$ cat src/rtl/em_pkg.sv
// em_pkg: shared constants and state encoding for the error-monitor readout.
package em_pkg;
    localparam int WORD_BITS = 26;
    // EM13N/EM14N are not exported upstream, so their positions always read as no-error
    localparam logic [WORD_BITS-1:0] RSV_MASK = 26'h0003000;
    typedef enum logic [2:0] {IDLE, CAPTURE, SHIFT, PARITY, DONE} state_t;
endpackage

$ cat src/rtl/em_serializer.sv
// em_serializer: bit-period divider, bit counter and data/parity mux for one readout word.
module em_serializer
    import em_pkg::*;
#(
    parameter int BIT_DIV = 4
) (
    input  logic                 clk,
    input  logic                 rst_n,
    input  logic                 load,
    input  logic                 shift_en,
    input  logic                 par_en,
    input  logic [WORD_BITS-1:0] word,
    output logic                 ser_data,
    output logic                 ser_stb,
    output logic                 ser_end,
    output logic                 last_bit
);
    localparam int DW = $clog2(BIT_DIV);
    localparam logic [4:0] LAST = 5'(WORD_BITS - 1);
    logic [WORD_BITS-1:0] shadow;
    logic                 par;
    logic [DW-1:0]        div;
    logic [4:0]           bitc;
    always_ff @(posedge clk or negedge rst_n) begin
        if (!rst_n) begin
            shadow <= '0;
            par    <= 1'b0;
            div    <= '0;
            bitc   <= '0;
        end else if (load) begin
            shadow <= word;
            par    <= ~^word;
            div    <= '0;
            bitc   <= '0;
        end else if (shift_en || par_en) begin
            div <= ser_stb ? '0 : div + 1'b1;
            if (shift_en && ser_stb && bitc != LAST) bitc <= bitc + 1'b1;
        end
    end
    assign ser_stb  = (shift_en || par_en) && div == DW'(BIT_DIV - 1);
    assign ser_data = shift_en ? shadow[bitc] : par_en & par;
    assign ser_end  = par_en & ser_stb;
    assign last_bit = shift_en & ser_stb & (bitc == LAST);
endmodule

$ cat src/rtl/em_readout.sv
// em_readout: snapshots the latched error flags on a read request, sends them serially
// with odd parity, and raises a sticky interrupt on any new group error.
module em_readout
    import em_pkg::*;
#(
    parameter int BIT_DIV = 4
) (
    input  logic                 SIM_CLK,
    input  logic                 SIM_RST,
    input  logic [WORD_BITS-1:0] EMN,
    input  logic [3:0]           EMRG,
    input  logic                 RD_REQ,
    input  logic                 INT_CLR,
    output logic                 RD_BUSY,
    output logic                 SER_DATA,
    output logic                 SER_STB,
    output logic                 SER_END,
    output logic                 ERR_INT
);
    state_t state;
    logic   rd_q;
    logic   or_q;
    logic   last_bit;
    always_ff @(posedge SIM_CLK or negedge SIM_RST) begin
        if (!SIM_RST) begin
            state   <= IDLE;
            RD_BUSY <= 1'b0;
            rd_q    <= 1'b0;
            or_q    <= 1'b0;
            ERR_INT <= 1'b0;
        end else begin
            rd_q    <= RD_REQ;
            or_q    <= |EMRG;
            // a fresh group error outranks a coincident clear
            ERR_INT <= (|EMRG && !or_q) || (ERR_INT && !INT_CLR);
            case (state)
                IDLE: if (RD_REQ && !rd_q) begin
                    state   <= CAPTURE;
                    RD_BUSY <= 1'b1;
                end
                CAPTURE: state <= SHIFT;
                SHIFT:   if (last_bit) state <= PARITY;
                PARITY:  if (SER_END) state <= DONE;
                DONE: begin
                    state   <= IDLE;
                    RD_BUSY <= 1'b0;
                end
                default: state <= IDLE;
            endcase
        end
    end
    em_serializer #(.BIT_DIV(BIT_DIV)) u_ser (
        .clk      (SIM_CLK),
        .rst_n    (SIM_RST),
        .load     (state == CAPTURE),
        .shift_en (state == SHIFT),
        .par_en   (state == PARITY),
        .word     (~EMN & ~RSV_MASK),
        .ser_data (SER_DATA),
        .ser_stb  (SER_STB),
        .ser_end  (SER_END),
        .last_bit (last_bit)
    );
endmodule

$ cat config.mk
export PLATFORM = ihp-sg13g2
export DESIGN_NAME = em_readout
export DESIGN_NICKNAME = d
export VERILOG_FILES = /design/src/rtl/em_pkg.sv /design/src/rtl/em_serializer.sv /design/src/rtl/em_readout.sv
export SDC_FILE = /design/constraint.sdc
export NUM_CORES = 1
export LEC_CHECK = 0
export BUFFER_PORTS_ARGS = -buffer_cell sg13g2_buf_1
export CAP_MARGIN = 20
export CORE_MARGIN = 20
export CORE_UTILIZATION = 63
export CTS_BUF_LIST = sg13g2_buf_4 sg13g2_buf_8
export DETAILED_ROUTE_END_ITERATION = 8
export GPL_TIMING_DRIVEN = 0
export PLACE_DENSITY = 0.89
export RECOVER_POWER = 50
export SETUP_SLACK_MARGIN = 0.3
export SLEW_MARGIN = 20
export SYNTH_ARGS = -nofsm -noshare
export SYNTH_HDL_FRONTEND = slang
export SYNTH_HIERARCHICAL = 1
export SYNTH_SLANG_ARGS = --single-unit
$ cat constraint.sdc
create_clock -name SIM_CLK -period 3.7 [get_ports SIM_CLK]
set_clock_uncertainty 0.2 [all_clocks]
set_input_delay 0.74 -clock SIM_CLK [delete_from_list [all_inputs] [get_ports SIM_CLK]]
set_output_delay 0.74 -clock SIM_CLK [all_outputs]
set_load 0.1 [all_outputs]
# Word level (Yosys, flattened, before mapping)

Index checks and enable logic that the tools add are counted.

Muxes and demuxes: 15
Order comparisons: 1
Shifts and indexed selects: 0
Multiply operators: 0
Add/subtract/negate cells: 2
Bitwise operators: 5
Reductions and logical operators: 20
Eq/ne operators: 10
Div/mod/pow operators: 0

Operator list:

| cell                                                | number |
|---|---|
| inverter 26 bit                                     | 1 |
| XNOR reduction 26 bit                               | 1 |
| 2-to-1 mux 5 bit                                    | 3 |
| case mux 3 bit (4 select lines)                     | 1 |
| 2-to-1 mux 3 bit                                    | 3 |
| == test 3 x 2 -> 1 bit (second input constant)      | 2 |
| logical AND 1 bit                                   | 6 |
| < comparator 5 x 6 -> 1 bit (second input constant) | 1 |
| 2-to-1 mux 2 bit                                    | 3 |
| inequality test 2 bit (second input constant)       | 3 |
| nonzero test 2 bit                                  | 3 |
| adder 5 x 1 -> 5 bit (second input constant)        | 1 |
| binary-select mux 1 bit (select 5 bit)              | 1 |
| == test 5 bit (second input constant)               | 1 |
| inequality test 5 bit (second input constant)       | 1 |
| bitwise AND 1 bit                                   | 4 |
| AND reduction 2 bit                                 | 2 |
| OR reduction 4 bit                                  | 1 |
| == test 3 x 1 -> 1 bit (second input constant)      | 1 |
| == test 3 bit (second input constant)               | 1 |
| logical NOT 1 bit                                   | 3 |
| logical NOT 3 bit                                   | 1 |
| 2-to-1 mux 1 bit                                    | 3 |
| AND reduction 3 bit                                 | 1 |
| other kinds (4)                                     | 5 |

Word-level logic and storage cells: 62
Bits of input ports: 34
ROM bits: 0
Memories: 0
Bits in latches: 0
Flip-flop bits (word level): 39
Output and inout port bits: 5
RAM bits: 0

# Longest topological paths before layout

Gate-level depths: netlist of run 1.

Depth after elaboration: 8
Mapped depth: 8
Mapped depth without buffers: 7

# Hierarchy

Netlist of run 1, hierarchy kept.

By module, submodules not included:

| module        | times used | area each (um2) | cells each | seq. area each (um2) |
|---|---|---|---|---|
| em_serializer | 1          | 3,351.2         | 155        | 1,665.6 |
| em_readout    | 1          | 671.3           | 52         | 342.9 |

# Least setup slack after synthesis of run 1

No wires, ideal clock.

Path kind: register -> output
Start: register u_ser.bitc[0]
End: output port SER_DATA
Required time: 2.760 ns
Cell stages (with the launch flop): 7
Buffers on the path: 1
Path slack: 1.289 ns
Arrival: 1.471 ns
Path through: dfrbpq_1 > buf_16 > mux4_1 > nor2_1 > nor4_1 > nor4_1 > o21ai_1

Cells in the longest elaborated chain, start to end: 3

Ends and longest elaborated chain:

| item                                   | line                | text |
|---|---|---|
| start, declared                        | em_serializer.sv:23 | `logic [4:0] bitc;` |
| start signal, assigned                 | em_serializer.sv:37 | `if (shift_en && ser_stb && bitc != LAST) bitc <= bitc + 1'b1;` |
| binary-select mux 1 bit (select 5 bit) | em_serializer.sv:41 | `assign ser_data = shift_en ? shadow[bitc] : par_en & par;` |
| 2-to-1 mux 1 bit (not written as such) | em_serializer.sv:41 |  |
| 2-to-1 mux 1 bit                       | em_serializer.sv:41 |  |
| end, declared                          | em_readout.sv:15    | `output logic SER_DATA,` |

Every way passes these cells. The select of a mux whose other input is x is not followed.

# Final worst setup path of run 1

Ends and elaborated chain as after synthesis.

==> out/qor.yml, run 1 <==
worst_hold_path:
  whs_path_depth: 2
  min_to: "RD_BUSY"
  hp-start: "RD_BUSY"
  hp-class: "flop to flop"
route:
  routed_wl_mm: 6.458
  avgViaCountPerCell: 5.531
  firstDrtPassIters: 4
  metal4RoutedLength_um: 162
  post-route-drc-count: 0
  ant_nets: 0
  wl_metal2_mm: 3.553
  wl_metal3_mm: 2.742
  via_count: 1510
  post_drt_wl_per_cell_um: 23.66
  highest_layer: "Metal4"
  drt_iter0_drc: 54
timing:
  rsz0062_at_grt: "false"
  min_period_ps: 2618
  tns_ps: 0
  max_freq_ghz: 0.3820
  period_share: 0.7076
  drv_fanout: 0
  final-setup-viol-count: 0
  final-hold-violation-count: 0
  fin_hold_ws_ps: 85.47
  tightest_slew_ps: 418.2
  setup_slack_ps: 1082
  drv_slew: 0
  slew_headroom: 0.8332
floorplan:
  tap_cells: 0
  core-area_um2: 6024
  start_util: 0.6678
  die_area_um2: 14380
  io_pins: 39
  die_w_um: 119.9
  fp.dieH_um: 119.9
  fp-row-count: 20
cts:
  ctsHoldBuffers: 0
  clk_latency_ps: 220
  cts_tree: "done"
  clkTransAtPathRegs_ps: 40
  cts_resized: 0
  cts_root_buf: "buf_4"
  cts.sinks: 41
  numCtsBuffers: 9
  htree_num_levels: 3
  postCtsSetupBuffers: 0
  cts_max_path_buffers: 2
finish:
  stdcell_count: 273
  seq_area_um2: 2009
  layout.nets: 302
  fillCellCount: 254
  area_growth_pct: 12.86
  fin_area_um2: 4540
  multi_input_area_um2: 1713
  drive_gt1_frac: 0.05128
  diodes: 0
worst_setup_path:
  reg2reg_from: "state[0]"
  critical_path.max_fanout: 8
  r2r_setup_slack_ps: 2060
  endpoint_kind: "output port"
  crit_type: "flop to output port"
  r2r_end: "u_ser/shadow[12]"
  worstRegToRegCells: 6
  critPathMaxStageDelay_ps: 300
  startpoint_type: "flop"
  slowest_stage: "buf_1"
  cp.arrival_ps: 1680
  critPathRequiredTime_ps: 2760
  path_cells: "buf_16, buf_16, buf_1, mux2_1, a22oi_1, nor2b_1, nor4_1, o21ai_1, buf_1"
outcome:
  status: "completed"
grt:
  grt_antenna_before_repair: 0
  grt_pass1_vias: 1599
  grt_max_degree: 9
  grt_use_total: 0.06654
  grt_overflow_total: 0
  grt_pass1_wl_mm: 10.20
yosys:
  ys_seq_area_frac: 0.4993
  syn_avg_cell_area_um2: 19.43
  syn-cell-area_um2: 4023
  synth_cells: 207
  yosys.cell_types.count: 28
  synth_warnings: 4
  ys_ff_latch: 41
job:
  drv_cap: 0
placement:
  dpl.cell_count: 257
  place_congestion: 0.4916
  numPortBuffers: 36
  dp_slack_ps: 1323
  dp_hpwl_mm: 5.185
  dpl_cell_area_um2: 4385
power:
  pwr_density_cell_nw_per_um2: 195.9
  power_leakage_nw: 121.4
  max-vdd-ir-drop_mv: 1.136
-- power by group --
| part | internal (mW) | switching, mW |
|---|---|---|
| clock | 0.0950 | 0.103 |
| sequential | 0.603 | 0.00762 |
| combinational | 0.0413 | 0.0397 |
| total | 0.739 | 0.150 |
-- worst max path at each step --
stage,end,start,depth (start not counted)
after floorplan,SER_DATA,u_ser/bitc[0],6
after global placement,SER_DATA,u_ser/bitc[0],7
after detailed placement,SER_DATA,u_ser/bitc[0],9
after CTS,SER_DATA,u_ser/bitc[0],9
after global routing,SER_DATA,u_ser/bitc[0],9
final,SER_DATA,u_ser/bitc[0],9
-- Yosys cell counts --
cell type / count / area, um2
nor2_2: 2 / 21.77
nor3_1: 4 / 36.29
dfrbpq_1: 41 / 2009
a21o_1: 1 / 12.70
nand2_1: 6 / 43.55
or4_1: 1 / 14.52
buf_4: 2 / 29.03
nand2b_1: 1 / 9.072
o21ai_1: 6 / 54.43
nor4_1: 2 / 21.77
nor2_1: 17 / 123.4
a21oi_1: 3 / 27.22
nand3b_1: 2 / 25.40
mux2_2: 1 / 19.96
mux4_1: 3 / 114.3
inv_1: 28 / 152.4
nand3_1: 3 / 27.22
mux2_1: 30 / 544.3
and3_1: 2 / 25.40
nand4_1: 1 / 10.89
tielo: 1 / 7.258
and2_1: 3 / 27.22
nor2b_1: 9 / 81.65
buf_16: 2 / 90.72
buf_1: 3 / 21.77
a22oi_1: 2 / 21.70
xor2_1: 5 / 72.58
xnor2_1: 26 / 377.4
-- sequential cells by signal, indices dropped and copies added (netlist names) --
signal,cells
u_ser/div,2
u_ser/bitc,5
state,3
RD_BUSY,1
or_q,1
u_ser/shadow,26
u_ser/par,1
ERR_INT,1
rd_q,1
-- layout make-up --
| cell class | instances | area share |
|---|---|---|
| multi-input cells | 130 | 0.3773 |
| tie cells | 4 | 0.006395 |
| inverters | 28 | 0.03357 |
| clock inverters | 7 | 0.008393 |
| repair buffers | 47 | 0.07514 |
| flip-flops and latches | 41 | 0.4424 |
| clock buffers | 9 | 0.02878 |
| plain buffers | 7 | 0.02798 |
-- placed cells by master (no fill, tap or decap), types with 2 or more instances in the layout --
cell,count
and2_1,3
tielo,4
buf_4,9
nor3_1,4
nor2_1,17
nand3_1,3
buf_16,2
buf_1,52
nor2_2,2
inv_1,35
xor2_1,5
mux4_1,3
nor2b_1,9
dfrbpq_1,41
a22oi_1,2
mux2_1,30
a21oi_1,3
and3_1,2
nor4_1,2
o21ai_1,6
xnor2_1,26
nand2_1,6
nand3b_1,2
-- stage by stage --
| step | power (mW) | util |
|---|---|---|
| global route | 0.9204 | 0.7536 |
| detailed placement | 0.6990 | 0.7280 |
| finish | 0.8894 | 0.7536 |
| CTS | 0.8949 | 0.7560 |
| floorplan | 0.6714 | - |
| global placement | 0.6927 | 0.7148 |
-- worst max-delay path, delay by kind of cell (launching register included) --
family	cells	cell delay, ps
AO/OA/AOI/OAI	2	190
buffers and inverters	4	640
flip-flops	1	220
multiplexers	1	200
AND/OR/NAND/NOR	2	200
-- metal layers --
| layer | track usage | up-vias |
|---|---|---|
| Metal2 | 0.1755 | 635 |
| Metal3 | 0.1003 | 40 |
| Metal5 | 0 | - |
| Metal1 | - | 835 |
| Metal4 | 0 | 0 |
-- cells by family after synthesis --
kind of cell / after synthesis / share of synthesized area
buf+inv: 35 / 0.07307
simple gates: 53 / 0.1164
flops: 41 / 0.4993
xor+xnor: 31 / 0.1119
compound gates: 12 / 0.02885
other cells: 1 / 0.001804
mux: 34 / 0.1687
Power figures use the tool's default switching activity.
==> run 2, diff against run 1 <==
--- a/config.mk
+++ b/config.mk
@@ -5,14 +5,15 @@
 export SDC_FILE = /design/constraint.sdc
 export NUM_CORES = 1
 export LEC_CHECK = 0
+export ABC_AREA = 1
 export BUFFER_PORTS_ARGS = -buffer_cell sg13g2_buf_1
 export CAP_MARGIN = 20
 export CORE_MARGIN = 20
-export CORE_UTILIZATION = 63
+export CORE_UTILIZATION = 59
 export CTS_BUF_LIST = sg13g2_buf_4 sg13g2_buf_8
 export DETAILED_ROUTE_END_ITERATION = 8
 export GPL_TIMING_DRIVEN = 0
-export PLACE_DENSITY = 0.89
+export PLACE_DENSITY = 0.83
 export RECOVER_POWER = 50
 export SETUP_SLACK_MARGIN = 0.3
 export SLEW_MARGIN = 20
==> constraint.sdc (replaced) <==
create_clock -name SIM_CLK -period 2.6 [get_ports SIM_CLK]
set_clock_uncertainty 0.2 [all_clocks]
set_input_delay 0.52 -clock SIM_CLK [delete_from_list [all_inputs] [get_ports SIM_CLK]]
set_output_delay 0.52 -clock SIM_CLK [all_outputs]
set_load 0.1 [all_outputs]
==> out/qor.yml, run 2 <==
outcome:
  status: "completed"
cts:
  clkTransAtPathRegs_ps: 50
  cts_tree: "done"
  cts.sinks: 41
  cts_max_path_buffers: 2
  htree_num_levels: 3
  numCtsBuffers: 9
  cts_root_buf: "buf_4"
  clk_latency_ps: 230
  ctsHoldBuffers: 0
floorplan:
  start_util: 0.6118
  io_pins: 39
  fp.dieH_um: 125.8
  core-area_um2: 7105
  tap_cells: 0
  die_w_um: 125.8
  fp-row-count: 22
  die_area_um2: 15840
power:
  power.total_mw: 2.506
  power_leakage_nw: 161.7
  max-vdd-ir-drop_mv: 9.536
  pwr_density_cell_nw_per_um2: 508.8
finish:
  area_growth_pct: 13.27
  top_register: "u_ser/shadow"
  top_regs: "u_ser/shadow (26), u_ser/bitc (5), state (3)"
  largest_register_ffs: 26
  fin_area_um2: 4924
  diodes: 0
  final_common_cell: "inv_1"
  layout.nets: 379
  layout_common_cells: "inv_1 (58), buf_1 (50), dfrbpq_1 (41), nand2_1 (41)"
  drive_gt1_frac: 0.08571
yosys:
  syn-cell-area_um2: 4347
  synth_cells: 281
  syn_avg_cell_area_um2: 15.47
  ys_top_cells_by_count: "inv_1 (51), dfrbpq_1 (41), nand2_1 (41)"
  ys_ff_latch: 41
  yosys.cell_types.count: 27
  ys.flop_type: "dfrbpq_1"
  synth_top_area_frac: 0.4620
  yosysTopAreaCell: "dfrbpq_1"
  synth_warnings: 4
  ys_seq_area_frac: 0.4620
  yosysMostFrequentCell: "inv_1"
  netlist_top_cells_area: "dfrbpq_1 (46%), mux2_1 (7.9%), nand2_1 (6.8%)"
grt:
  grt_use_total: 0.06641
  grt_overflow_total: 0
  grt_pass1_vias: 1968
  grt_max_degree: 9
  grt_antenna_before_repair: 0
  grt_pass1_wl_mm: 11.91
timing:
  drv_slew: 0
  tns_ps: 0
  final-setup-viol-count: 0
  drv_fanout: 0
  slew_headroom: 0.8275
  tightest_slew_ps: 432.4
  fin_hold_ws_ps: 94.89
  period_share: 0.8277
  max_freq_ghz: 0.4647
  final-hold-violation-count: 0
  min_period_ps: 2152
  rsz0062_at_grt: "false"
worst_setup_path:
  crit_path_frequent_cell: "o21ai_1"
  cp_num_buf_inv: 5
  path_cells: "buf_2, buf_4, buf_4, buf_8, o21ai_1, a21oi_1, o21ai_1, nand2b_1, o21ai_1, nand2_1, buf_8"
  crit_type: "flop to output port"
  cp_top_family: "buffers and inverters"
  endpoint_kind: "output port"
  cp.arrival_ps: 1430
  startpoint_type: "flop"
  critPathRequiredTime_ps: 1880
  critical_path.max_fanout: 8
  slowest_stage: "dfrbpq_1"
  critPathMaxStageDelay_ps: 180
job:
  drv_cap: 0
placement:
  dpl_cell_area_um2: 4732
  numPortBuffers: 36
  place_congestion: 0.4935
  dp_hpwl_mm: 5.967
route:
  wl_metal2_mm: 4.146
  metal4RoutedLength_um: 176
  via_count: 1954
  ant_nets: 0
  firstDrtPassIters: 4
  post-route-drc-count: 0
  avgViaCountPerCell: 5.583
  routed_wl_mm: 7.419
  wl_metal3_mm: 3.097
  post_drt_wl_per_cell_um: 21.20
  drt_iter0_drc: 103
worst_hold_path:
  hp-class: "flop to flop"
[run 2: cell families after synthesis]
family / Yosys count / synth area share
XOR/XNOR: 30 / 0.1002
other: 1 / 0.001670
multiplexers: 19 / 0.07930
flip-flops: 41 / 0.4620
AO/OA/AOI/OAI: 43 / 0.09513
buffers and inverters: 61 / 0.09683
AND/OR/NAND/NOR: 86 / 0.1649
[run 2: final timing paths]
kind / from / to / slack [ps] / cells past startpoint
max in group asynchronous: SIM_RST / or_q / 1240 / 4
min: RD_BUSY / RD_BUSY / 90 / 2
max reg2reg: state[1] / u_ser/shadow[20] / 850 / 8
max: u_ser/bitc[0] / SER_DATA / 450 / 11
min in group asynchronous: SIM_RST / u_ser/div[0] / 380 / 2
min reg2reg: RD_BUSY / RD_BUSY / 90 / 2
[run 2: timing repair]
item | CTS | global route
pin swaps | 0 | 3
setup endpoints to repair | 1 | 1
setup buffers | 0 | 0
gates resized for setup | 4 | 4
[run 2: layout make-up]
class / instances / area, um2
Buffer: 6 / 90.72
Clock buffer: 9 / 130.6
Clock inverter: 7 / 38.10
Fill cell: 354 / 2181
Inverter: 55 / 313.9
Multi-Input combinational cell: 178 / 1911
Sequential cell: 41 / 2009
Tie cell: 4 / 29.03
Timing Repair Buffer: 50 / 402.8
[run 2: routing by layer]
layer   share of wire  up-vias  GRT usage
Metal3           0.42       43    0.09847
Metal5              0        -          0
Metal4          0.024        0          0
Metal1              -     1054          -
Metal2           0.56      857     0.1775
[run 2: power by group]
part / internal [mW] / switching [mW]
Sequential: 1.22 / 0.0990
Clock: 0.135 / 0.154
Combinational: 0.383 / 0.510
Total: 1.74 / 0.763
[run 2: stage by stage]
| stage | util | instances | worst slack, ps |
|---|---|---|---|
| 2_1_floorplan | - | 284 | 685.1 |
| 3_3_place_gp | 0.6517 | 320 | 571.3 |
| 3_5_place_dp | 0.6660 | 334 | 297.3 |
| 6_report | 0.6931 | 350 | 448.1 |
| 4_1_cts | 0.6913 | 350 | 333.3 |
| 5_1_grt | 0.6931 | 350 | 331.0 |
[run 2: worst reg2reg max path: cells and delay by family, from the launching register on]
kind	cells	stage delay, ps
and+or+nand+nor	1	100
buffers and inverters	6	920
DFF	1	220
muxes	1	200
